**config.mk**
```make
export PLATFORM = asap7
export DESIGN_NAME = csr_stream_arb_demux
export DESIGN_NICKNAME = d
export VERILOG_FILES = /design/src/rtl/csr_stream_arb_demux.sv
export SDC_FILE = /design/constraint.sdc
export NUM_CORES = 1
export LEC_CHECK = 0
export BUFFER_PORTS_ARGS = -buffer_cell BUFx4_ASAP7_75t_R
export CORE_ASPECT_RATIO = 1.25
export CORE_UTILIZATION = 38
export CORNER = TC
export CTS_BUF_LIST = BUFx2_ASAP7_75t_R BUFx4_ASAP7_75t_R BUFx8_ASAP7_75t_R
export CTS_CLUSTER_SIZE = 24
export DETAILED_ROUTE_END_ITERATION = 8
export HOLD_SLACK_MARGIN = 12.0
export PLACE_DENSITY = 0.94
export SETUP_SLACK_MARGIN = 50.0
export SLEW_MARGIN = 20
export SYNTH_ARGS = -nofsm -noshare
export SYNTH_HDL_FRONTEND = slang
export SYNTH_SLANG_ARGS = --single-unit
```
**constraint.sdc**
```tcl
# times in ps, capacitances in fF
create_clock -name clk_i -period 370 [get_ports clk_i]
set_input_delay 0 -clock clk_i [delete_from_list [all_inputs] [get_ports clk_i]]
set_output_delay 0 -clock clk_i [all_outputs]
set_load 1 [all_outputs]
```
**src/rtl/csr_stream_arb_demux.sv**
```systemverilog
// csr_stream_arb_demux
// Handshake fabric for the accelerator CSR path:
//   - request side: select-driven 1-to-NumOut valid/ready demultiplexer
//     (stateless, purely combinational; payload is broadcast elsewhere)
//   - response side: NumInp-to-1 round-robin arbiter that locks its grant
//     while the downstream stalls, so a presented beat never changes.
module csr_stream_arb_demux #(
    parameter int unsigned NumOut    = 2,
    parameter int unsigned NumInp    = 2,
    parameter int unsigned DataWidth = 32,
    parameter int unsigned SelWidth  = (NumOut > 1) ? $clog2(NumOut) : 1
) (
    input  logic                          clk_i,
    input  logic                          rst_ni,
    // request demux
    input  logic                          req_valid_i,
    output logic                          req_ready_o,
    input  logic [SelWidth-1:0]           req_sel_i,
    output logic [NumOut-1:0]             req_valid_o,
    input  logic [NumOut-1:0]             req_ready_i,
    // response arbiter
    input  logic [NumInp*DataWidth-1:0]   rsp_data_i,
    input  logic [NumInp-1:0]             rsp_valid_i,
    output logic [NumInp-1:0]             rsp_ready_o,
    output logic [DataWidth-1:0]          rsp_data_o,
    output logic                          rsp_valid_o,
    input  logic                          rsp_ready_i
);

    localparam int unsigned PtrWidth = (NumInp > 1) ? $clog2(NumInp) : 1;

    // ------------------------------------------------------------------
    // Request demux
    // ------------------------------------------------------------------
    // One-hot decode of the select; an out-of-range select hits nothing,
    // which leaves every valid low and the upstream ready low (stall).
    logic [NumOut-1:0] sel_hit;

    genvar gi;
    generate
        for (gi = 0; gi < NumOut; gi++) begin : g_sel_dec
            assign sel_hit[gi] = (req_sel_i == SelWidth'(gi));
        end
    endgenerate

    assign req_valid_o = {NumOut{req_valid_i}} & sel_hit;
    assign req_ready_o = |(req_ready_i & sel_hit);

    // ------------------------------------------------------------------
    // Response arbiter state
    // ------------------------------------------------------------------
    logic [PtrWidth-1:0]  ptr_q, ptr_d;
    logic                 locked_q, locked_d;
    logic [PtrWidth-1:0]  lock_idx_q, lock_idx_d;

    logic                 hi_found, lo_found;
    logic [PtrWidth-1:0]  hi_idx, lo_idx;
    logic [PtrWidth-1:0]  rr_idx;
    logic [PtrWidth-1:0]  grant_idx;
    logic                 sel_valid;
    logic [DataWidth-1:0] sel_data;
    logic                 arb_valid;
    logic [DataWidth-1:0] arb_data;
    logic [NumInp-1:0]    arb_ready;

    // Round-robin search split in two halves: the lowest valid index at or
    // above the pointer wins; otherwise the lowest valid index below it.
    // Scanning downwards leaves the lowest match in each half.
    always_comb begin
        hi_found = 1'b0;
        lo_found = 1'b0;
        hi_idx   = '0;
        lo_idx   = '0;
        for (int i = NumInp - 1; i >= 0; i--) begin
            if (rsp_valid_i[i]) begin
                if (PtrWidth'(i) >= ptr_q) begin
                    hi_found = 1'b1;
                    hi_idx   = PtrWidth'(i);
                end else begin
                    lo_found = 1'b1;
                    lo_idx   = PtrWidth'(i);
                end
            end
        end
        rr_idx = hi_found ? hi_idx : lo_idx;
    end

    // Grant is frozen on the locked index during a stall, else round-robin.
    assign grant_idx = locked_q ? lock_idx_q : rr_idx;

    // Select the granted input's valid and payload with a decoded mux so
    // no variable part-select is needed.
    always_comb begin
        sel_valid = 1'b0;
        sel_data  = '0;
        for (int i = 0; i < NumInp; i++) begin
            if (PtrWidth'(i) == grant_idx) begin
                sel_valid = rsp_valid_i[i];
                sel_data  = rsp_data_i[i*DataWidth +: DataWidth];
            end
        end
    end

    // Output valid never looks at rsp_ready_i; data is zeroed when idle.
    assign arb_valid = locked_q ? sel_valid : (|rsp_valid_i);
    assign arb_data  = arb_valid ? sel_data : '0;

    generate
        for (gi = 0; gi < NumInp; gi++) begin : g_rdy
            assign arb_ready[gi] = (PtrWidth'(gi) == grant_idx) & rsp_ready_i & arb_valid;
        end
    endgenerate

    // Next-state: advance the pointer past the winner on a handshake, lock
    // on a stall, and drop a lock whose source withdrew its valid.
    always_comb begin
        ptr_d      = ptr_q;
        locked_d   = locked_q;
        lock_idx_d = lock_idx_q;
        if (arb_valid && rsp_ready_i) begin
            locked_d = 1'b0;
            ptr_d    = (grant_idx == PtrWidth'(NumInp - 1)) ? '0 : grant_idx + PtrWidth'(1);
        end else if (arb_valid) begin
            locked_d   = 1'b1;
            lock_idx_d = grant_idx;
        end else if (locked_q) begin
            locked_d = 1'b0;
        end
    end

    // Arbiter state registers; reset clears the lock immediately.
    always_ff @(posedge clk_i or negedge rst_ni) begin
        if (!rst_ni) begin
            ptr_q      <= '0;
            locked_q   <= 1'b0;
            lock_idx_q <= '0;
        end else begin
            ptr_q      <= ptr_d;
            locked_q   <= locked_d;
            lock_idx_q <= lock_idx_d;
        end
    end

    // A single-input arbiter degenerates to a straight wire.
    generate
        if (NumInp == 1) begin : g_pass
            assign rsp_data_o  = rsp_data_i[DataWidth-1:0];
            assign rsp_valid_o = rsp_valid_i[0];
            assign rsp_ready_o = rsp_ready_i;
        end else begin : g_arb
            assign rsp_data_o  = arb_data;
            assign rsp_valid_o = arb_valid;
            assign rsp_ready_o = arb_ready;
        end
    endgenerate

endmodule

```
## Yosys cells after proc, flatten, opt, wreduce, memory -nomap -nowiden

Cells that the tools add are included.

- Div/mod/pow operators: 0
- Muxes and demuxes: 14
- $mul: 0
- Reductions and logical operators: 4
- Bitwise gates (word level): 9
- Equal/unequal tests: 0
- Add/subtract/negate cells: 1
- Order comparisons: 1
- Shifts and indexed selects: 0

Operators by type and width:

| operator | count |
|---|---|
| $mux 32 | 2 |
| $mux 1 | 12 |
| $and 1x1->1 | 4 |
| $and 2x2->2 | 2 |
| $reduce_or 2->1 | 2 |
| $not 1->1 | 3 |
| $reduce_and 2->1 | 1 |
| $add 1x1->1 const B | 1 |
| $ge 1x1->1 const A | 1 |
| $logic_and 1x1->1 | 1 |

- Bits in writable memories: 0
- Memories kept: 0
- Latch bits: 0
- Word-level logic and storage cells: 32
- Flip-flop bits (word level): 3
- Memory bits (read-only): 0
- Output and inout port bits: 38

## Depth between registers and ports, before layout

Gate-level depths: netlist of the first run.

- Word-level depth: 10
- Mapped depth: 5
- Mapped depth without buffers: 4

## Worst setup path after synthesis of the first run

Ideal clock, no wire load.

- Kind: reg2out
- Start: register locked_q
- End: output rsp_data_o[10]
- Stages on the path, launching flop included: 6
- Data arrival time: 210.5 ps
- Path slack: 159.5 ps
- Path buffers: 1
- Data required time: 370.0 ps
- Cell sequence: DFFASRHQNx1 > INVx2 > OA211x2 > AOI21x1 > BUFx6f > OA21x2

- Longest elaborated chain between the ends: 4

Ends and longest elaborated chain:

| item | line | text |
|---|---|---|
| start, declared | 53 | `logic locked_q, locked_d;` |
| start signal, assigned | 139 | `locked_q <= locked_d;` |
| $mux 1 | 89 | `assign grant_idx = locked_q ? lock_idx_q : rr_idx;` |
| $mux 1 | 97 | `if (PtrWidth'(i) == grant_idx) begin` |
| $mux 1 * | 105 | `assign arb_valid = locked_q ? sel_valid : (\|rsp_valid_i);` |
| via rsp_valid_o | 26 | `output logic rsp_valid_o,` |
| $mux 32 * | 106 | `assign arb_data = arb_valid ? sel_data : '0;` |
| end, declared | 25 | `output logic [DataWidth-1:0] rsp_data_o,` |

Mark *: on every way through the listed nets, which the timed path passes. The rest lies on a longest branch.

## Worst setup path in the final report of the first run

- Start: register locked_q
- End: output rsp_data_o[1]

- Longest elaborated chain between the ends: 4

Ends and longest elaborated chain:

| item | line |
|---|---|
| $mux 1 | 89 |
| $mux 1 | 97 |
| $mux 1 | 105 |
| $mux 32 * | 106 |

Mark *: on every way between the ends. The rest lies on a longest branch, timed or not.

==> impl_summary.log, run 1 <==
[metrics] number of DRC markers in iteration 0: 40
[metrics] M3 wirelength from detailed routing: 174 µm
[metrics] worst setup path category: reg -> out
[metrics] Gates resized, CTS repair: 0
[metrics] number of instances in the synthesized netlist: 137
[metrics] required time reported for the critical path endpoint: 370 ps
[metrics] maximum clock insertion buffer count: 2
[metrics] status: completed
[metrics] number of global-route vias before repair: 1,518
[metrics] source-to-sink clock delay at the later pin of the worst-skew pair: 33 ps
[metrics] ordered cell list for the critical path: NAND2x1 -> OA21x2 -> AND2x2 -> OA21x2 -> BUFx4
[metrics] number of diodes: 0
[metrics] hold slack final: 12.9 ps
[metrics] largest net degree at the start of global routing: 34
[metrics] io pins: 111
[metrics] path class of the lowest-slack min-delay path: in -> reg
[metrics] Crit path arrival time: 300 ps
[metrics] Routed wire per std cell: 1.46 µm
[metrics] number of clock sinks: 3
[metrics] TritonCTS clock tree: done
[metrics] Crit Path Max Fanout: 33
[metrics] crit-path max cell delay: 72 ps
[metrics] drt total wl: 438 µm
[metrics] total negative slack: 0 ps
[metrics] post-detailed-route via-to-cell ratio: 5.22
[metrics] most used cell along the critical path: OA21x2_ASAP7_75t_R
[metrics] wl on M2: 140 µm
[metrics] core outline area: 33.9 µm²
[metrics] Die Wd: 7.30 µm
[metrics] Clock Skews: 1.21 ps
[metrics] headroom to the max-slew limit: 65.7%
[metrics] overflow left after global routing: 0
[metrics] fraction of layout instances using a drive strength above 1: 91.3%
[metrics] leakage: 27.1 nW
[metrics] most frequent standard cell in the layout excluding fill and tap cells: BUFx4_ASAP7_75t_R
[metrics] Rows: 24
[metrics] Period Utilization, post-route: 81.0%
[metrics] mean area per synthesized cell: 0.0973 µm²
[metrics] cell area power density: 7010 mW/mm²
[metrics] # setup viols final: 0
[metrics] count of filler cells inserted in the layout: 222
[metrics] kind of start point of the critical path: flop
[metrics] maximum clock frequency: 3.34 GHz
[metrics] Synthesis Warnings: 1
[metrics] synthesized cell area: 13.3 µm²
[metrics] RePlAce Congestion: 0.516
[metrics] total power: 184 µW
[metrics] number of clock buffers inserted by TritonCTS: 3
[metrics] synth top area cells: AND2x2_ASAP7_75t_R (45%), OA21x2_ASAP7_75t_R (27%), DFFASRHQNx1_ASAP7_75t_R (8.5%)
[metrics] Non-Filler Instances: 301
[metrics] post-layout util: 77.4%
[metrics] sequential-to-total area share from yosys stat: 8.53%
[metrics] starting utilization of the core area: 39.3%
[metrics] clock-pin transition on the worst setup and hold timing paths: 9 ps
[metrics] peak supply drop: 3.76 mV
[metrics] total via count after detailed routing: 1,572
[metrics] IO buf count: 110
[metrics] kind of end point of the critical path: output pin
[metrics] net count of the finished layout: 327
[metrics] hold violation count in the final report: 0
[metrics] most used cells in the layout excluding fill and tap cells: BUFx4_ASAP7_75t_R (110), AND2x2_ASAP7_75t_R (69), OA21x2_ASAP7_75t_R (35)
[metrics] area share of the leading cell type in the synthesized netlist: 45.3%
[metrics] Tightest Pin Transition: 110 ps
[metrics] post-route DRC violation count: 0
[metrics] first-pass GRT wire length: 667 µm
[metrics] CTS root buf: BUFx2_ASAP7_75t_R
[metrics] Die Y: 8.62 µm
[metrics] Area growth, synth to finish: 97.0%
[metrics] crit path max-delay cell type: DFFASRHQNx1_ASAP7_75t_R
[metrics] Cell variety after synth: 17
[metrics] Die ar.: 62.9 µm²
[metrics] remaining antenna violation count: 0
[metrics] leading area contributor after synthesis: AND2x2_ASAP7_75t_R
[metrics] final period demand of the worst path: 300 ps
[metrics] final slew viol count: 0
[metrics] Max H-tree Level: 1
[metrics] register bit count reported by yosys: 3
[metrics] Total Routing Usage GR: 8.14%
[metrics] max-cap viol count: 0
[metrics] M4 Routed Length: 74 µm
[metrics] length of the first detailed-routing pass in iterations: 2
[metrics] setup repair after global routing missed its margin: no
[metrics] cell total after placement: 289
[metrics] total half-perimeter wirelength after legalization and detailed placement: 377 µm
## flip-flops by register name, indices dropped and copies added (netlist names)
| name | count |
|---|---|
| ptr_q | 1 |
| lock_idx_q | 1 |
| locked_q | 1 |
## report_power, final
group	switching (mW)	internal [mW]	leakage (nW)
registers	0.00284	0.0127	0.538
logic	0.0506	0.103	26.3
clock network	0.00452	0.0108	0.273
## critical path: cells and delay by family, from the launching register on
kind,cells,cell delay (ps)
AOI/OAI and AO/OA,2,92
buffers and inverters,1,23
DFF,1,72
and+or+nand+nor,2,73
## per-stage QoR
step                area [µm²]  setup slack, ps
CTS                       26.0             58.5
global placement          25.3             95.4
floorplan                 13.4              160
finish                    26.3             70.5
global route              26.3             65.2
detailed placement        25.3             95.1
## synth_stat cells
library cell and n:
BUFx2_ASAP7_75t_R 6, INVx1_ASAP7_75t_R 4, INVx2_ASAP7_75t_R 2, OA211x2_ASAP7_75t_R 1
AND3x1_ASAP7_75t_R 2, OR2x2_ASAP7_75t_R 1, OA21x2_ASAP7_75t_R 35, NAND2x1_ASAP7_75t_R 2
TIEHIx1_ASAP7_75t_R 1, BUFx6f_ASAP7_75t_R 3, AND3x2_ASAP7_75t_R 1, DFFASRHQNx1_ASAP7_75t_R 3
AO21x1_ASAP7_75t_R 3, OR4x1_ASAP7_75t_R 1, OAI21x1_ASAP7_75t_R 2, AOI21x1_ASAP7_75t_R 1
AND2x2_ASAP7_75t_R 69
## worst paths after layout
| path | start | end | slack (ps) | cells after the start |
|---|---|---|---|---|
| max in group asynchronous | rst_ni | ptr_q | 329 | 5 |
| min | rsp_valid_i[0] | lock_idx_q | 13 | 3 |
| min reg2reg | lock_idx_q | lock_idx_q | 65 | 1 |
| min in group asynchronous | rst_ni | lock_idx_q | 26 | 5 |
| max reg2reg | locked_q | locked_q | 150 | 5 |
| max | locked_q | rsp_data_o[1] | 70 | 5 |
## area by class of cell
cell class | instances | area (µm²) | area share, %
well taps | 48 | 1.40 | 5.33
tie cells | 3 | 0.131 | 0.500
flip-flops and latches | 3 | 1.14 | 4.33
repair buffers | 118 | 11.9 | 45.4
inverters | 6 | 0.292 | 1.11
multi-input cells | 119 | 11.1 | 42.3
clock buffers | 4 | 0.292 | 1.11
## cell families after synthesis
kind of cell | count (synthesis) | synth area share, %
compound gates | 42 | 32.3
simple gates | 76 | 50.1
buf+inv | 15 | 8.75
other cells | 1 | 0.328
flops | 3 | 8.53
## timing repair
item,4_1_cts,5_1_grt
endpoints found under the setup margin,0,32
endpoints found under the hold margin,5,0
setup buffers,0,2
hold buffers,5,0
## layer usage
metal	vias up	share of wire, %	GRT usage (%)
M1	673	-	-
M2	711	32	17.2
M3	129	40	14.1
M4	59	17	3.98
M5	0	11	5.03
M6	0	0	0
M7	-	0	0
No activity file was read; power rests on OpenSTA's default activity.
==> run 2, diff against run 1 <==
Settings changed: ABC_AREA set to 1, PLACE_DENSITY 0.94 to 0.93.
Clock period 370 ps to 300 ps, I/O delays scaled along.
==> impl_summary.log, run 2 <==
[metrics] status: completed (unchanged)
[metrics] register area: 1.14 µm² (unchanged)
[metrics] prevailing post-synth register cell: DFFASRHQNx1_ASAP7_75t_R (unchanged)
[metrics] Die Wd: 7.44 µm (was 7.30 µm)
[metrics] Routed wire per std cell: 1.89 µm (was 1.46 µm)
[metrics] # setup viols final: 0 (unchanged)
[metrics] kind of start point of the critical path: flop (unchanged)
[metrics] headroom to the max-slew limit: 88.9% (was 65.7%)
[metrics] most used cells in the layout excluding fill and tap cells: BUFx4_ASAP7_75t_R (93), NOR2x1_ASAP7_75t_R (51), OAI21x1_ASAP7_75t_R (36) (was BUFx4_ASAP7_75t_R (110), AND2x2_ASAP7_75t_R (69), OA21x2_ASAP7_75t_R (35))
[metrics] maximum clock insertion buffer count: 2 (unchanged)
[metrics] count of filler cells inserted in the layout: 129 (was 222)
[metrics] CTS root buf: BUFx2_ASAP7_75t_R (unchanged)
[metrics] Crit Path Max Fanout: 6 (was 33)
[metrics] synth top area cells: NOR2x1_ASAP7_75t_R (41%), OAI21x1_ASAP7_75t_R (30%), DFFASRHQNx1_ASAP7_75t_R (8.1%) (was AND2x2_ASAP7_75t_R (45%), OA21x2_ASAP7_75t_R (27%), DFFASRHQNx1_ASAP7_75t_R (8.5%))
[metrics] leading cell type by number of instances after synthesis: NOR2x1_ASAP7_75t_R (was AND2x2_ASAP7_75t_R)
[metrics] post-detailed-route via-to-cell ratio: 5.49 (was 5.22)
[metrics] total half-perimeter wirelength after legalization and detailed placement: 389 µm (was 377 µm)
[metrics] TritonCTS clock tree: done (unchanged)
[metrics] clock-pin transition on the worst setup and hold timing paths: 9 ps (about the same)
[metrics] RePlAce Congestion: 0.526 (was 0.516)
[metrics] Rows: 24 (unchanged)
[metrics] register bit count reported by yosys: 3 (unchanged)
[metrics] worst reg2reg endpoint: lock_idx_q (was locked_q)
[metrics] kind of end point of the critical path: output pin (unchanged)
[metrics] IO buf count: 110 (unchanged)
[metrics] source-to-sink clock delay at the later pin of the worst-skew pair: 35 ps (was 33 ps)
[metrics] synthesized cell area: 14.1 µm² (was 13.3 µm²)
[metrics] path class of the lowest-slack min-delay path: in -> reg (unchanged)
[metrics] final slew viol count: 0 (unchanged)
[metrics] hold violation count in the final report: 0 (unchanged)
[metrics] overflow left after global routing: 0 (unchanged)
[metrics] largest registers: lock_idx_q: 1 flops, locked_q: 1 flops, ptr_q: 1 flops (unchanged)
[metrics] maximum clock frequency: 3.79 GHz
[metrics] total via count after detailed routing: 1,752 (was 1,572)
[metrics] Die ar.: 65.5 µm² (was 62.9 µm²)
[metrics] placed standard-cell area: 26.2 µm² (was 25.3 µm²)
[metrics] leakage: 28.2 nW (was 27.1 nW)
[metrics] mean area per synthesized cell: 0.101 µm² (was 0.0973 µm²)
[metrics] cell depth of the worst hold path: 4 (was 3)
[metrics] first-pass GRT wire length: 937 µm (was 667 µm)
[metrics] number of DRC markers in iteration 0: 8 (was 40)
[metrics] number of diodes: 0 (unchanged)
[metrics] Period Utilization, post-route: 88.0%
[metrics] length of the first detailed-routing pass in iterations: 2 (unchanged)
[metrics] area share of the leading cell type in the synthesized netlist: 41.0% (was 45.3%)
[metrics] Cell variety after synth: 15 (was 17)
[metrics] io pins: 111 (unchanged)
[metrics] drt total wl: 604 µm (was 438 µm)
[metrics] total negative slack: 0 ps (unchanged)
[metrics] number of instances in the synthesized netlist: 140 (was 137)
[metrics] fraction of layout instances using a drive strength above 1: 59.8% (was 91.3%)
[metrics] Max H-tree Level: 1 (unchanged)
[metrics] remaining antenna violation count: 0 (unchanged)
[metrics] setup repair after global routing missed its margin: yes (was no)
[metrics] Total Routing Usage GR: 11.4% (was 8.14%)
[metrics] post-route standard cell area excluding fillers: 30.8 µm² (was 26.3 µm²)
[metrics] Synthesis Warnings: 1 (unchanged)
[metrics] net count of the finished layout: 345 (was 327)
[metrics] final period demand of the worst path: 264 ps
[metrics] Area growth, synth to finish: 119% (was 97.0%)
[metrics] Multi-input gate area: 12.5 µm² (was 11.1 µm²)
[metrics] worst setup path category: reg -> out (unchanged)
[metrics] worst reg2reg setup slack: 57 ps (was 150 ps)
[metrics] cell area power density: 8080 mW/mm² (was 7010 mW/mm²)
[metrics] peak supply drop: 4.32 mV (was 3.76 mV)
[metrics] core outline area: 35.0 µm² (was 33.9 µm²)
[metrics] Clock Skews: 1.57 ps (was 1.21 ps)
[metrics] Crit Reg-Reg Startpoint: lock_idx_q (was locked_q)
[metrics] starting utilization of the core area: 40.2% (was 39.3%)
[metrics] path depth of the worst reg2reg path: 9 (was 5)
[metrics] commonest cells in the netlist: NOR2x1_ASAP7_75t_R (66), OAI21x1_ASAP7_75t_R (36), INVx1_ASAP7_75t_R (8) (was AND2x2_ASAP7_75t_R (69), OA21x2_ASAP7_75t_R (35), BUFx2_ASAP7_75t_R (6))
[metrics] largest net degree at the start of global routing: 18 (was 34)
[metrics] Worst setup startpoint: lock_idx_q (was locked_q)
[metrics] most frequent standard cell in the layout excluding fill and tap cells: BUFx4_ASAP7_75t_R (unchanged)
[metrics] number of clock sinks: 3 (unchanged)
[metrics] max-cap viol count: 0 (unchanged)
[metrics] worst setup path endpoint: rsp_data_o[29] (was rsp_data_o[1])
[metrics] post-layout util: 88.0% (was 77.4%)
[metrics] sequential-to-total area share from yosys stat: 8.08% (was 8.53%)
[metrics] number of clock buffers inserted by TritonCTS: 3 (unchanged)
[metrics] leading area contributor after synthesis: NOR2x1_ASAP7_75t_R (was AND2x2_ASAP7_75t_R)
[metrics] required time reported for the critical path endpoint: 300 ps (was 370 ps)
[metrics] Crit path arrival time: 264 ps (was 300 ps)
[metrics] post-route DRC violation count: 0 (unchanged)
[metrics] number of global-route vias before repair: 1,860 (was 1,518)
[metrics] Tightest Pin Transition: 35.6 ps (was 110 ps)
[metrics] Die Y: 8.80 µm (was 8.62 µm)
[metrics] share of async-settable or async-resettable flops after synthesis: 100% (unchanged)
[run 2: routing by layer]
metal  track usage, %  routed length [µm]  part of all wire [%]  vias to the layer above
M3               23.4                 286                    47                      148
M1                  -                   -                     -                      700
M2               20.6                 180                    30                      849
M5               6.35                  60                   9.9                        2
M7                  0                   0                     0                        -
M6                  0                   0                     0                        0
M4               5.07                  77                    13                       53
[run 2: how the worst min path moves through the flow]
stage / start / to / slack, ps
floorplan: rst_ni / lock_idx_q / -21
global placement: rst_ni / ptr_q / -2
detailed placement: rst_ni / ptr_q / -2
CTS: rsp_ready_i / lock_idx_q / 15
global route: rsp_ready_i / lock_idx_q / 14
finish: rsp_ready_i / lock_idx_q / 15
[run 2: repair_timing]
item,in CTS,in global routing
resized for setup,64,3
pin swaps,7,11
endpoints found under the setup margin,35,34
gates cloned,5,0
setup buffers,10,0
hold buffers,6,0
endpoints found under the hold margin,6,0
[run 2: cell type report]
class / instances / area share, %
clock buffer: 4 / 0.947
inverter: 9 / 1.52
multi-input combinational: 118 / 40.7
sequential: 3 / 3.69
tap: 48 / 4.55
tie: 3 / 0.426
timing repair buffer: 132 / 47.5
timing repair inverter: 2 / 0.616
[run 2: power by group]
part / leakage, nW / total (mW) / switching [mW] / internal, mW
sequential: 0.509 / 0.0141 / 0.00149 / 0.0126
combinational: 27.4 / 0.215 / 0.100 / 0.114
clock: 0.273 / 0.0198 / 0.00650 / 0.0133
total: 28.2 / 0.249 / 0.108 / 0.140
[run 2: logic make-up after synthesis]
group	synth area share [%]
AO/OA/AOI/OAI	33.8
buffers and inverters	9.53
flip-flops	8.08
other	0.311
AND/OR/NAND/NOR	48.3
[run 2: per-stage QoR]
step	setup WS, ps	cells	power, mW	hold WS [ps]
6_report	35.9	319	0.249	15.0
5_1_grt	27.3	319	0.258	14.4
4_1_cts	43.3	319	0.245	14.7
3_5_place_dp	45.0	294	0.180	-1.74
3_3_place_gp	47.9	294	0.179	-1.86
2_1_floorplan	76.8	142	0.107	-21.2
[run 2: worst max-delay path, stage by stage, from the launching register on]
cell,delay [ps]
DFFASRHQNx1_ASAP7_75t_R,61
BUFx3_ASAP7_75t_R,27
NOR2x1_ASAP7_75t_R,14
AOI21x1_ASAP7_75t_R,14
BUFx6f_ASAP7_75t_R,27
INVx6_ASAP7_75t_R,14
BUFx12f_ASAP7_75t_R,21
NOR2x2_ASAP7_75t_R,13
NOR2x1_ASAP7_75t_R,13
BUFx4f_ASAP7_75t_R,18
==> run 3, diff against run 2 <==
Settings changed: CORE_MARGIN set to 1.5, SETUP_SLACK_MARGIN 50.0 to unset.
==> impl_summary.log, run 3 (synthesis results as in run 2) <==
[metrics] status: completed (unchanged)
[metrics] switching share of power: 43.6% (about the same)
[metrics] Tightest Pin Transition: 99.1 ps (was 35.6 ps)
[metrics] number of diodes: 0 (unchanged)
[metrics] largest registers: lock_idx_q: 1 flops, locked_q: 1 flops, ptr_q: 1 flops (unchanged)
[metrics] Clock Skews: 1.29 ps (was 1.57 ps)
[metrics] register area: 1.14 µm² (unchanged)
[metrics] combinational cell fraction of total power: 82.6% (was 86.4%)
[metrics] # setup viols final: 0 (unchanged)
[metrics] Multi-input gate area: 11.5 µm² (was 12.5 µm²)
[metrics] io pins: 111 (unchanged)
[metrics] kind of start point of the critical path: flop (unchanged)
[metrics] Crit Path Max Fanout: 33 (was 6)
[metrics] length of the first detailed-routing pass in iterations: 2 (unchanged)
[metrics] Die ar.: 82.8 µm² (was 65.5 µm²)
[metrics] remaining antenna violation count: 0 (unchanged)
[metrics] post-CTS setup repair buffer count: 0 (was 10)
[metrics] number of DRC markers in iteration 0: 35 (was 8)
[metrics] Crit path arrival time: 293 ps (was 264 ps)
[metrics] cell total after placement: 295 (was 294)
[metrics] most frequent standard cell in the layout excluding fill and tap cells: BUFx4_ASAP7_75t_R (unchanged)
[metrics] largest net degree at the start of global routing: 35 (was 18)
[metrics] peak supply drop: 5.69 mV (was 4.32 mV)
[metrics] net count of the finished layout: 332 (was 345)
[metrics] number of global-route vias before repair: 1,595 (was 1,860)
[metrics] post-route DRC violation count: 0 (unchanged)
[metrics] Reg power frac: 7.7% (was 5.7%)
[metrics] total negative slack: 0 ps (unchanged)
[metrics] fraction of layout instances using a drive strength above 1: 51.2% (was 59.8%)
[metrics] clock-pin transition on the worst setup and hold timing paths: 10 ps (was 9 ps)
[metrics] cell area power density: 7390 mW/mm² (was 8080 mW/mm²)
[metrics] Die Wd: 8.44 µm (was 7.44 µm)
[metrics] post-detailed-route via-to-cell ratio: 5.18 (was 5.49)
[metrics] most used cells in the layout excluding fill and tap cells: BUFx4_ASAP7_75t_R (110), NOR2x1_ASAP7_75t_R (66), OAI21x1_ASAP7_75t_R (36) (was BUFx4_ASAP7_75t_R (93), NOR2x1_ASAP7_75t_R (51), OAI21x1_ASAP7_75t_R (36))
[metrics] Area growth, synth to finish: 92.7% (was 119%)
[metrics] setup ws final: 6.85 ps (was 35.9 ps)
[metrics] RePlAce Congestion: 0.521 (was 0.526)
[metrics] Non-Filler Instances: 306 (was 319)
[metrics] Max H-tree Level: 1 (unchanged)
[metrics] crit path max-delay cell type: DFFASRHQNx1_ASAP7_75t_R (unchanged)
[metrics] starting utilization of the core area: 40.2% (unchanged)
[metrics] total half-perimeter wirelength after legalization and detailed placement: 439 µm (was 389 µm)
[metrics] Period Utilization, post-route: 97.7% (was 88.0%)
[metrics] IO buf count: 110 (unchanged)
[metrics] Int Pwr: 113 µW (was 140 µW)
[metrics] leakage: 22.8 nW (was 28.2 nW)
[metrics] required time reported for the critical path endpoint: 300 ps (about the same)
[metrics] TritonCTS clock tree: done (unchanged)
[metrics] Sw Pwr: 87.4 µW (was 108 µW)
[metrics] source-to-sink clock delay at the later pin of the worst-skew pair: 34 ps (was 35 ps)
[metrics] maximum clock insertion buffer count: 2 (unchanged)
[metrics] maximum clock frequency: 3.41 GHz (was 3.79 GHz)
[metrics] path class of the lowest-slack min-delay path: in -> reg (unchanged)
[metrics] Die Y: 9.80 µm (was 8.80 µm)
[metrics] drt total wl: 493 µm (was 604 µm)
[metrics] CTS root buf: BUFx2_ASAP7_75t_R (unchanged)
[metrics] max-cap viol count: 0 (unchanged)
[metrics] core outline area: 35.0 µm² (unchanged)
[metrics] ordered cell list for the critical path: AND2x2 -> AOI21x1 -> BUFx4f -> OAI21x1 -> NOR2x1 -> BUFx4 (was BUFx3 -> NOR2x1 -> AOI21x1 -> BUFx6f -> INVx6 -> BUFx12f -> NOR2x2 -> NOR2x1 -> BUFx4f)
[metrics] hold violation count in the final report: 0 (unchanged)
[metrics] first-pass GRT wire length: 747 µm (was 937 µm)
[metrics] count of filler cells inserted in the layout: 203 (was 129)
[metrics] total power: 200 µW (was 249 µW)
[metrics] overflow left after global routing: 0 (unchanged)
[metrics] kind of end point of the critical path: output pin (unchanged)
[metrics] final period demand of the worst path: 293 ps (was 264 ps)
[metrics] Routed wire per std cell: 1.61 µm (was 1.89 µm)
[metrics] worst setup path category: reg -> out (unchanged)
[metrics] crit-path max cell delay: 76 ps (was 61 ps)
[metrics] total via count after detailed routing: 1,584 (was 1,752)
[metrics] clock network power share: 9.7% (was 8.0%)
[metrics] headroom to the max-slew limit: 69.0% (was 88.9%)
[metrics] Total Routing Usage GR: 7.14% (was 11.4%)
[metrics] final slew viol count: 0 (unchanged)
[metrics] number of clock buffers inserted by TritonCTS: 3 (unchanged)
[metrics] Rows: 24 (unchanged)
[metrics] setup repair after global routing missed its margin: no (was yes)
[metrics] number of clock sinks: 3 (unchanged)
[metrics] pre-CTS setup slack: 38.5 ps (was 45.0 ps)
[run 3: what timing repair did]
| action | 4_1_cts | 5_1_grt |
|---|---|---|
| endpoints found under the setup margin | 0 | 33 |
| hold endpoints to repair | 6 | 0 |
| gates resized for setup | 0 | 3 |
| hold buffers | 7 | 0 |
[run 3: worst paths after layout]
path / endpoint / cells past startpoint / start / slack [ps]
worst max-delay path: rsp_data_o[23] / 6 / locked_q / 7
worst min-delay path: lock_idx_q / 4 / rsp_ready_i / 14
worst max register to register: ptr_q / 5 / locked_q / 44
worst min register to register: ptr_q / 3 / ptr_q / 71
max in group asynchronous: lock_idx_q / 5 / rst_ni / 259
min in group asynchronous: ptr_q / 5 / rst_ni / 25
[run 3: stage by stage]
stage	hold WS, ps	utilization, %	cell area [µm²]
2_1_floorplan	-21.2	-	14.2
3_3_place_gp	-1.78	75.1	26.3
3_5_place_dp	-1.70	75.1	26.3
4_1_cts	13.5	77.4	27.1
5_1_grt	13.4	77.5	27.1
6_report	13.9	77.5	27.1
[run 3: power by group through the flow]
stage                     Clock, mW  Sequential (mW)  Combinational, mW
after detailed placement          0           0.0155              0.166
after global placement            0           0.0154              0.165
after floorplan                   0           0.0153             0.0918
after global routing         0.0208           0.0156              0.174
final                        0.0195           0.0154              0.165
after CTS                    0.0197           0.0154              0.168
[run 3: worst max-delay path: cells and delay by family, from the launching register on]
family / cells / cell delay (ps)
AND/OR/NAND/NOR: 2 / 47
flip-flops: 1 / 76
buffers and inverters: 2 / 78
AO/OA/AOI/OAI: 2 / 44
[run 3: routing by layer]
layer | GRT usage, % | share of wire [%] | wire [µm]
M4 | 5.71 | 18 | 91
M7 | 0 | 0 | 0
M2 | 11.9 | 31 | 152
M5 | 5.28 | 12 | 58
M3 | 12.6 | 39 | 190
M6 | 0 | 0 | 0
[run 3: layout make-up]
type	instances	area share, %
timing repair buffer	121	44.9
multi-input combinational	118	42.6
tap	48	5.16
sequential	3	4.19
inverter	9	1.61
clock buffer	4	1.08
tie	3	0.484
